**config.mk**
```make
export PLATFORM = ihp-sg13g2
export DESIGN_NAME = sat_counter
export DESIGN_NICKNAME = d
export VERILOG_FILES = /design/src/rtl/sat_counter.sv
export SDC_FILE = /design/constraint.sdc
export NUM_CORES = 1
export LEC_CHECK = 0
export ABC_CLOCK_PERIOD_IN_PS = 4400
export BUFFER_PORTS_ARGS = -buffer_cell sg13g2_buf_2
export CAP_MARGIN = 20
export CELL_PAD_IN_SITES_DETAIL_PLACEMENT = 2
export CELL_PAD_IN_SITES_GLOBAL_PLACEMENT = 2
export CORE_ASPECT_RATIO = 0.5
export CORE_MARGIN = 20
export CORE_UTILIZATION = 40
export CTS_BUF_LIST = sg13g2_buf_8
export DETAILED_ROUTE_END_ITERATION = 10
export GPL_TIMING_DRIVEN = 0
export HOLD_SLACK_MARGIN = 0.02
export PLACE_DENSITY = 0.91
export SLEW_MARGIN = 20
export SYNTH_ARGS = -nofsm -noshare
export SYNTH_HDL_FRONTEND = slang
export SYNTH_SLANG_ARGS = --single-unit
```
**constraint.sdc**
```tcl
create_clock -name clk_bufr -period 4.4 [get_ports clk_bufr]
set_input_delay 0.66 -clock clk_bufr [delete_from_list [all_inputs] [get_ports clk_bufr]]
set_output_delay 0.66 -clock clk_bufr [all_outputs]
set_load 0.01 [all_outputs]
```
**src/rtl/sat_counter.sv**
```systemverilog
// Width-parameterised saturating event counter with synchronous clear (clear wins over increment).
module sat_counter #(
  parameter int W = 32
) (
  input  logic         clk_bufr,
  input  logic         data_path_rst,
  input  logic         clr,
  input  logic         inc,
  output logic [W-1:0] count
);

  logic [W-1:0] count_q, count_d;

  always_comb begin
    count_d = count_q;
    if (clr) begin
      count_d = '0;
    end else if (inc && (count_q != {W{1'b1}})) begin
      count_d = count_q + W'(1);
    end
  end

  always_ff @(posedge clk_bufr or posedge data_path_rst) begin
    if (data_path_rst) count_q <= '0;
    else               count_q <= count_d;
  end

  assign count = count_q;

endmodule

```
After elaboration in Yosys (flattened, before gate mapping)
Cells that the tools add are included.
- register bits: 32
- input port bits: 4
- output and inout port bits: 32
- word-level logic and storage cells: 7
- add/sub/neg operators: 1
- equal/unequal tests: 1
- mux-type cells: 2
- reductions and logical operators: 2
- operator list (cell ; number):
    $mux W32 ; 2
    $add A32 B1 Y32 const B ; 1
    $ne A32 B32 Y1 const B ; 1
    $reduce_bool A2 Y1 ; 1
    $logic_and A1 B1 Y1 ; 1

Depth between registers and ports, before layout
Gate-level depths: netlist (run 1).
- depth after elaboration: 4
- mapped depth: 7
- depth with buffers taken out: 5

Least setup slack after synthesis (run 1)
OpenSTA, ideal clock, no wires.
- path type: input -> register
- start point: input inc
- end point: register count_q[23] (netlist: count[23])
- library setup time: 0.122 ns
- arrival time: 1.863 ns
- data required time: 4.278 ns
- setup slack: 2.415 ns
- cell stages on the path: 6
- buffers on the path: 1
- cells stage by stage: nand4_1 > buf_8 > nor4_2 > nand4_1 > nor3_1 > mux2_1
- word-level cells in the longest chain between the ends: 2
- RTL lines (item ; line ; source):
    from (decl) ; 8 ; input logic inc,
    $logic_and A1 B1 Y1 ; 18 ; end else if (inc && (count_q != {W{1'b1}})) begin
    $reduce_bool A2 Y1 (no source line) ; -- ;
    to (signal assigned) ; 25 ; else count_q <= count_d;
    to (decl) ; 12 ; logic [W-1:0] count_q, count_d;
Every way passes these cells.
A chain may end at the register's enable or synchronous reset.

Final worst setup path (run 1)
Same ends and word-level chain as after synthesis.

==> impl_metrics.ini, run 1 <==
[status]
outcome = completed

[logic_synthesis]
yosysSeqAreaShare_pct = 47.8
synthesis.instances = 204
synth-seq-cells = 32
yosysUniqueCellTypes = 31
syn_area_per_cell_sq_um = 16.1
synth_nets = 208
synth_warnings = 1
netlist_area_sq_um = 3280

[pwr]
leakage_nw = 251
internal_power_mw = 0.550
ir_drop_v = 0.00117
p_switching_mw = 0.0940
switching_share_pct = 14.6
power.total_mw = 0.644
p_per_area_nw_per_um2 = 165
p_seq_share_pct = 61.7
p_comb_share_pct = 2.4
clock_power_share_pct = 35.8

[setup_path]
cp_slowest_stage_delay_ns = 0.37
r2r_start = count[3]
r2r_setup_slack_ns = 2.39
worstSetupStartpointType = primary input
required_ns = 4.45
worstReg2RegEnd = count[23]
critPathTopFamily = simple AND/OR/NAND/NOR gates
arrival_ns = 2.28
crit_fanout = 8
path_common_cell = nand4_1
path_buf_inv = 3
crit_start = inc
crit_chain = buf_2 -> nand4_1 -> buf_8 -> nor4_2 -> buf_1 -> nand4_1 -> nor3_1 -> mux2_1
cpMaxStageDelayCell = nand4_1
path_class = in -> reg
reg2reg_depth = 6
setup.worst_path.end_class = flip-flop

[die]
core_area_sq_um = 7720
tapCellCount = 0
rows = 16
initial_core_util_pct = 42.5
die_width_um = 168
die_area_sq_um = 17500
die_y_um = 104
pin_count = 36

[timing]
rsz0062_at_grt = no
setup_violations = 0
drv_fanout = 0
slew_violations = 0
hold_viol = 0
maxSlewHeadroom_pct = 85.3
worst-slew-pin-transition_ns = 0.369
fin_crit_sh_pct = 50.5
layout_min_cycle_time_ns = 2.22
fin_worst_skew_ns = 0.00230
max_freq_mhz = 450
whs_ns = 0.329
final.setup.tns_ns = 0

[grt]
grt_start_max_net_pins = 9
antenna_found_initial = 0
groute.usage.overall_pct = 6.93
grt-ovfl-total = 0
grt_pass1_wl_mm = 13.5
grt_pass1_vias = 1904

[routing]
dr_wl_metal3_mm = 3.48
drt-initial-drc-count = 131
wirelength_mm = 8.60
wl_per_cell_um = 32.8
wl_metal2_mm = 4.98
drc = 0
dr.pass1.iters = 4
routed-wl-metal4_um = 136
vias = 1794
drt-vias-per-instance = 6.85
ant_nets = 0

[cells_and_area]
fin_nets = 268
fin_util_pct = 50.7
drive_above_1_share_pct = 20.2
final_common_cell = buf_2
diodes = 0
layout_common_cells = 36 x buf_2, 32 x dfrbpq_1, 20 x o21ai_1
largest_reg_flops = 32
nFillCells = 503
syn2layout_area_growth_pct = 19.2

[cts]
cts_buffers = 9
holdBufCountCts = 0
clk_path_buf_depth = 2
clkTransAtPathRegs_ns = 0.03
worstSkewPairLatency_ns = 0.17
htree_levels = 3
cts_sinks = 32
post-cts-setup-buffers = 0
cts-root-buf = buf_8
cts_resized = 0
tritoncts = done

[flow_run]
maxCapViolCount = 0

[hold_path]
hold_class = reg -> reg
hold_path.startpoint = count[15]
hold_path_depth = 2
min_to = count[15]

[placement]
gp_congestion = 0.501
io_buffers = 35
dpl.hpwl_mm = 6.40
power groups by stage:
stage | clock network, mW | logic, mW | registers [mW]
6_report | 0.231 | 0.0158 | 0.397
3_5_place_dp | 0 | 0.0159 | 0.400
3_3_place_gp | 0 | 0.0129 | 0.400
4_1_cts | 0.234 | 0.0162 | 0.397
5_1_grt | 0.248 | 0.0178 | 0.397
2_1_floorplan | 0 | 0.00715 | 0.400
metrics by stage:
| stage | area [sq um] | worst slack, ns | cells |
|---|---|---|---|
| global placement | 3600 | 2.05 | 239 |
| floorplan | 3280 | 2.42 | 204 |
| detailed placement | 3700 | 2.01 | 253 |
| global route | 3910 | 2.00 | 262 |
| finish | 3910 | 2.18 | 262 |
| CTS | 3910 | 2.18 | 262 |
per-layer routing:
metal,global-route usage [%],part of all wire [%],vias to the layer above
Metal1,-,-,887
Metal2,19.7,58,874
Metal3,9.42,40,31
Metal4,0,1.6,2
Metal5,0,0.012,-
worst min-delay path, delay by kind of cell (launching register included):
family	cells	cell delay, ns
DFF	1	0.18
and+or+nand+nor	2	0.11
worst max path at each step:
stage / slack, ns / endpoint / depth (start not counted)
6_report: 2.18 / count[23] / 8
5_1_grt: 2.00 / count[24] / 8
4_1_cts: 2.18 / count[23] / 8
3_5_place_dp: 2.01 / count[24] / 8
3_3_place_gp: 2.05 / count[25] / 7
2_1_floorplan: 2.42 / count[23] / 6
synthesized netlist by cell type:
library cell	number	share of area, %
nand2_1	13	2.9
nor2b_1	9	2.5
nor2_1	17	3.8
o21ai_1	20	5.5
or3_2	2	0.88
nor4_1	2	0.66
dlygate4sd1_1	2	0.88
inv_1	11	1.8
nand4_1	11	3.7
and4_2	1	0.50
mux2_1	4	2.2
dfrbpq_1	32	48
nand3b_1	2	0.77
buf_8	1	0.72
and2_1	2	0.55
and4_1	3	1.3
and3_1	3	1.2
a221oi_1	1	0.44
nand2b_1	1	0.28
nand3_1	13	3.6
or2_2	1	0.33
buf_1	5	1.1
buf_2	1	0.28
a21oi_1	16	4.4
xnor2_1	3	1.3
or4_2	1	0.50
nor4_2	2	1.3
nor3_1	10	2.8
or2_1	1	0.28
or4_1	6	2.7
or3_1	8	3.1
cells by family (layout without fill, tap and decap cells):
kind of cell	after synthesis	after routing	synth area share, %
flops	32	32	47.8
compound gates	37	37	10.4
buf+inv	20	78	4.81
simple gates	108	108	33.5
xor+xnor	3	3	1.33
mux	4	4	2.21
area by class of cell:
class	instances	area (sq um)	area share (%)
Sequential cell	32	1570	40.1
Buffer	9	98.0	2.50
Multi-Input combinational cell	152	1550	39.7
Timing Repair Buffer	49	419	10.7
Clock buffer	9	212	5.43
Inverter	11	59.9	1.53
Note: power is estimated with default switching activity, not from simulation.
==> run 2: changes to the inputs <==
--- a/config.mk
+++ b/config.mk
@@ -5,19 +5,19 @@
 export SDC_FILE = /design/constraint.sdc
 export NUM_CORES = 1
 export LEC_CHECK = 0
-export ABC_CLOCK_PERIOD_IN_PS = 4400
+export ABC_CLOCK_PERIOD_IN_PS = 1840
 export BUFFER_PORTS_ARGS = -buffer_cell sg13g2_buf_2
 export CAP_MARGIN = 20
 export CELL_PAD_IN_SITES_DETAIL_PLACEMENT = 2
 export CELL_PAD_IN_SITES_GLOBAL_PLACEMENT = 2
 export CORE_ASPECT_RATIO = 0.5
 export CORE_MARGIN = 20
-export CORE_UTILIZATION = 40
+export CORE_UTILIZATION = 34
 export CTS_BUF_LIST = sg13g2_buf_8
 export DETAILED_ROUTE_END_ITERATION = 10
 export GPL_TIMING_DRIVEN = 0
 export HOLD_SLACK_MARGIN = 0.02
-export PLACE_DENSITY = 0.91
+export PLACE_DENSITY = 0.82
 export SLEW_MARGIN = 20
 export SYNTH_ARGS = -nofsm -noshare
 export SYNTH_HDL_FRONTEND = slang
==> constraint.sdc (replaced) <==
create_clock -name clk_bufr -period 1.84 [get_ports clk_bufr]
set_input_delay 0.276 -clock clk_bufr [delete_from_list [all_inputs] [get_ports clk_bufr]]
set_output_delay 0.276 -clock clk_bufr [all_outputs]
set_load 0.01 [all_outputs]
==> impl_metrics.ini, run 2 (synthesized netlist as in run 1, its figures left out) <==
[cells_and_area]
fin_nets = 275
nFillCells = 599
final_common_cell = buf_2
design_area_sq_um = 3990
fin_util_pct = 44.7
layout_common_cells = 37 x buf_2, 32 x dfrbpq_1, 23 x buf_1
diodes = 0
largest_reg_flops = 32
drive_above_1_share_pct = 21.2
syn2layout_area_growth_pct = 21.5
fin_cells = 269

[grt]
grt_start_max_net_pins = 9
grt-ovfl-total = 0
groute.usage.overall_pct = 6.02
grt_pass1_vias = 1925
grt_pass1_wl_mm = 13.2
antenna_found_initial = 0

[cts]
holdBufCountCts = 0
cts-root-buf = buf_8
clk_path_buf_depth = 2
clkTransAtPathRegs_ns = 0.02
cts_buffers = 9
cts_sinks = 32
tritoncts = done
htree_levels = 3
worstSkewPairLatency_ns = 0.17

[placement]
placed_area_sq_um = 3700
placed_cells = 253
gp_congestion = 0.487
dpl.hpwl_mm = 6.32
post-place-ws_ns = -0.120
io_buffers = 35

[setup_path]
reg2reg_depth = 7
crit_chain = nand4_1 -> buf_8 -> buf_1 -> nor4_1 -> and3_1 -> nand4_1 -> a221oi_1
required_ns = 1.86
crit_fanout = 8
critPathTopFamily = simple AND/OR/NAND/NOR gates
cp_slowest_stage_delay_ns = 0.28
r2r_setup_slack_ns = 0.14
path_common_cell = nand4_1
worstSetupStartpointType = flip-flop
path_buf_inv = 2
cpMaxStageDelayCell = nor4_1
worstReg2RegEnd = count[30]
r2r_start = count[0]
path_depth = 7
path_class = reg -> reg
setup.worst_path.end_class = flip-flop
arrival_ns = 1.72

[routing]
wirelength_mm = 8.42
wl_per_cell_um = 31.3
drc = 0
dr_wl_metal3_mm = 3.63
drt-initial-drc-count = 117
vias = 1784
ant_nets = 0
routed-wl-metal4_um = 355
dr.pass1.iters = 4
wl_metal2_mm = 4.44
drt-vias-per-instance = 6.63

[pwr]
p_per_area_nw_per_um2 = 387
leakage_nw = 320
ir_drop_v = 0.00359

[timing]
maxSlewHeadroom_pct = 88.9
setup_violations = 0
max_freq_mhz = 589
final.setup.tns_ns = 0
hold_viol = 0
worst-slew-pin-transition_ns = 0.278
fin_crit_sh_pct = 92.3
fin_ws_ns = 0.141
drv_fanout = 0
layout_min_cycle_time_ns = 1.70
slew_violations = 0
fin_worst_skew_ns = 0.00138

[die]
core_area_sq_um = 8910
rows = 17
die_width_um = 179
initial_core_util_pct = 36.8
die_y_um = 109
tapCellCount = 0
pin_count = 36
die_area_sq_um = 19600

[hold_path]
hold_class = in -> reg
hold_path_depth = 3
min_to = count[0]
hold_path.startpoint = inc

[flow_run]
maxCapViolCount = 0

[status]
outcome = completed
==> run 2: worst reg2reg max path, stage by stage (launching register included) <==
cell and delay, ns:
dfrbpq_1 0.26, nand4_1 0.18, buf_8 0.12, buf_1 0.14
nor4_1 0.28, and3_1 0.25, nand4_1 0.14, a221oi_1 0.18
==> run 2: how the worst max path moves through the flow <==
stage | end | slack [ns] | startpoint
global route | count[4] | -0.002 | count[14]
floorplan | count[23] | 0.24 | inc
CTS | count[7] | 0.02 | count[14]
global placement | count[25] | -0.11 | inc
finish | count[30] | 0.14 | count[0]
detailed placement | count[25] | -0.12 | count[3]
==> run 2: area by class of cell <==
type / count / area (sq um) / share of cell area [%]
plain buffers: 9 / 98.0 / 2.46
clock buffers: 9 / 212 / 5.33
inverters: 11 / 59.9 / 1.50
multi-input cells: 152 / 1560 / 39.2
flip-flops and latches: 32 / 1570 / 39.3
repair buffers: 56 / 486 / 12.2
==> run 2: report_power, final <==
part | total (mW) | switching (mW) | internal, mW
Combinational | 0.0367 | 0.0261 | 0.0106
Sequential | 0.950 | 0.00380 | 0.946
Clock | 0.554 | 0.197 | 0.358
Total | 1.54 | 0.226 | 1.31
==> run 2: metrics by stage <==
step / power [mW] / hold slack (ns)
finish: 1.54 / 0.319
global route: 1.58 / 0.320
CTS: 1.55 / 0.313
detailed placement: 0.995 / 0.323
global placement: 0.989 / 0.313
floorplan: 0.974 / 0.316
==> run 2: timing repair <==
action | CTS | global route
gates resized for setup | 0 | 2
endpoints found under the setup margin | 12 | 14
setup buffers | 4 | 3
pin swaps | 2 | 3
==> run 2: per-layer routing <==
layer	track usage (%)	part of all wire, %
Metal5	0	0
Metal4	0	4.2
Metal3	9.55	43
Metal2	15.1	53
==> run 3: changes to the inputs <==
--- a/config.mk
+++ b/config.mk
@@ -5,6 +5,7 @@
 export SDC_FILE = /design/constraint.sdc
 export NUM_CORES = 1
 export LEC_CHECK = 0
+export ABC_AREA = 1
 export ABC_CLOCK_PERIOD_IN_PS = 1840
 export BUFFER_PORTS_ARGS = -buffer_cell sg13g2_buf_2
 export CAP_MARGIN = 20
@@ -12,7 +13,7 @@
 export CELL_PAD_IN_SITES_GLOBAL_PLACEMENT = 2
 export CORE_ASPECT_RATIO = 0.5
 export CORE_MARGIN = 20
-export CORE_UTILIZATION = 34
+export CORE_UTILIZATION = 32
 export CTS_BUF_LIST = sg13g2_buf_8
 export DETAILED_ROUTE_END_ITERATION = 10
 export GPL_TIMING_DRIVEN = 0
==> impl_metrics.ini, run 3 <==
[pwr]
p_per_area_nw_per_um2 = 308
p_comb_share_pct = 8.3
switching_share_pct = 20.5
leakage_nw = 300
clock_power_share_pct = 37.2
p_seq_share_pct = 54.6
p_switching_mw = 0.357
ir_drop_v = 0.00653
internal_power_mw = 1.39

[timing]
rsz0062_at_grt = yes
worst-slew-pin-transition_ns = 0.290
setup_violations = 32
layout_min_cycle_time_ns = 3.09
fin_crit_sh_pct = 168
max_freq_mhz = 324
fin_ws_ns = -1.25
fin_worst_skew_ns = 0.00772
final.setup.tns_ns = -35.14
drv_fanout = 0
maxSlewHeadroom_pct = 88.4
slew_violations = 0
hold_viol = 0
whs_ns = 0.335

[logic_synthesis]
synth.area.top_cells = dfrbpq_1 46%, nand2_1 15%, nand3_1 8.6%, nor3_1 7.2%, nor2_1 6.8%
yosysSeqAreaShare_pct = 46.2
synth-seq-cells = 32
synth_flop_cell = dfrbpq_1
yosysMostFrequentCell = nand2_1
yosysTopAreaCell = dfrbpq_1
synthesis.instances = 259
synth_warnings = 1
yosysUniqueCellTypes = 17
synth_nets = 263
syn_area_per_cell_sq_um = 13.1
synth.top_cell.area_share_pct = 46.2
synth_top_cells_by_count = 70 x nand2_1, 32 x dfrbpq_1, 32 x nand3_1, 32 x nor2_1, 30 x inv_1
netlist_area_sq_um = 3390

[grt]
antenna_found_initial = 0
grt_start_max_net_pins = 9
grt_pass1_vias = 2850
grt-ovfl-total = 0
grt_pass1_wl_mm = 22.2
groute.usage.overall_pct = 9.87

[die]
pin_count = 36
die_area_sq_um = 20900
rows = 18
core_area_sq_um = 9900
die_width_um = 186
tapCellCount = 0
die_y_um = 113
initial_core_util_pct = 34.3

[status]
failed_checks = negative setup slack
outcome = complete, but fails checks

[setup_path]
crit_fanout = 2
cp_slowest_stage_delay_ns = 0.20
required_ns = 1.90
setup.worst_path.end_class = flip-flop
arrival_ns = 3.15
worstSetupStartpointType = flip-flop
critPathTopFamily = simple AND/OR/NAND/NOR gates
path_buf_inv = 15
cpMaxStageDelayCell = dfrbpq_2
path_class = reg -> reg
path_common_cell = buf_1

[routing]
drt-vias-per-instance = 6.07
drt-initial-drc-count = 171
wirelength_mm = 15.7
dr.pass1.iters = 4
vias = 2677
drc = 0
ant_nets = 0
wl_per_cell_um = 35.6

[cts]
cts_sinks = 32
htree_levels = 3
cts-root-buf = buf_8
tritoncts = done
clkTransAtPathRegs_ns = 0.03
worstSkewPairLatency_ns = 0.19
clk_path_buf_depth = 2
cts_buffers = 9
holdBufCountCts = 0

[placement]
gp_congestion = 0.483
placed_cells = 312
io_buffers = 35
placed_area_sq_um = 3950
dpl.hpwl_mm = 6.83

[cells_and_area]
design_area_sq_um = 5660
diodes = 0
regArea_sq_um = 1570
multi_input_area_sq_um = 1860
fin_nets = 440
drive_above_1_share_pct = 34.9
fin_util_pct = 57.2
fin_cells = 441
final_common_cell = buf_1
largest_reg_flops = 32
layout_common_cells = 115 x buf_1, 55 x nand2_2, 47 x buf_2
syn2layout_area_growth_pct = 66.8
nFillCells = 632

[hold_path]
hold_class = reg -> reg

[flow_run]
maxCapViolCount = 0
==> run 3: cell types whose count changed in the layout (fill, tap and decap cells not counted), moves of 12 or more <==
cell / delta
buf_1: +92
nand2_2: +55
inv_1: +23
nand3_1: +19
o21ai_1: -19
a21oi_1: -14
nor3_2: +12
==> run 3: layout make-up <==
type                            count  share of cell area, %
Multi-Input combinational cell    186                   32.8
Timing Repair Buffer              166                   28.4
Sequential cell                    32                   27.8
Clock buffer                        9                   3.75
Buffer                             11                   3.62
Inverter                           30                   2.98
Clock inverter                      7                  0.673
==> run 3: cells by family (layout without fill, tap and decap cells) <==
group / Yosys count / count (layout) / share of synthesized area, %
AOI/OAI and AO/OA: 4 / 4 / 1.07
and+or+nand+nor: 180 / 180 / 44.6
buffers and inverters: 41 / 223 / 7.27
DFF: 32 / 32 / 46.2
xor gates and xnor gates: 2 / 2 / 0.856
==> run 3: worst paths after layout <==
kind | start | slack, ns | endpoint | cells past startpoint
max | count[0] | -1.25 | count[23] | 28
min | count[3] | 0.33 | count[3] | 2
min in group asynchronous | data_path_rst | 0.59 | count[31] | 3
max in group asynchronous | data_path_rst | 0.58 | count[12] | 5
min reg2reg | count[3] | 0.33 | count[3] | 2
max reg2reg | count[0] | -1.25 | count[23] | 28
==> run 3: per-stage QoR <==
stage	power [mW]	setup slack, ns
floorplan	1.00	-0.878
global placement	1.02	-1.46
detailed placement	1.04	-1.84
CTS	1.66	-0.975
global route	1.79	-1.42
finish	1.74	-1.25
==> run 3: power by group through the flow <==
stage,clock network (mW),logic [mW],registers [mW]
floorplan,0,0.0383,0.963
global placement,0,0.0618,0.963
detailed placement,0,0.0741,0.962
CTS,0.606,0.102,0.952
global route,0.683,0.152,0.951
finish,0.648,0.144,0.951
==> run 3: worst reg2reg max path, delay by kind of cell, from the launching register on <==
kind / cells / stage delay, ns
buffers and inverters: 15 / 1.36
flip-flops: 1 / 0.20
AND/OR/NAND/NOR: 13 / 1.42
==> run 3: repair_timing <==
action | in CTS | in global routing
setup buffers | 145 | 40
endpoints found under the hold margin | 0 | 0
gates cloned | 0 | 0
setup endpoints to repair | 32 | 32
pin swaps | 21 | 30
gates resized for setup | 41 | 61
==> run 3: layer usage <==
| metal | wire, um | GRT usage, % | share of wire (%) |
|---|---|---|---|
| Metal2 | 8200 | 25.2 | 52 |
| Metal3 | 6890 | 15.0 | 44 |
| Metal4 | 621 | 0.553 | 4.0 |
| Metal5 | 0 | 0 | 0 |
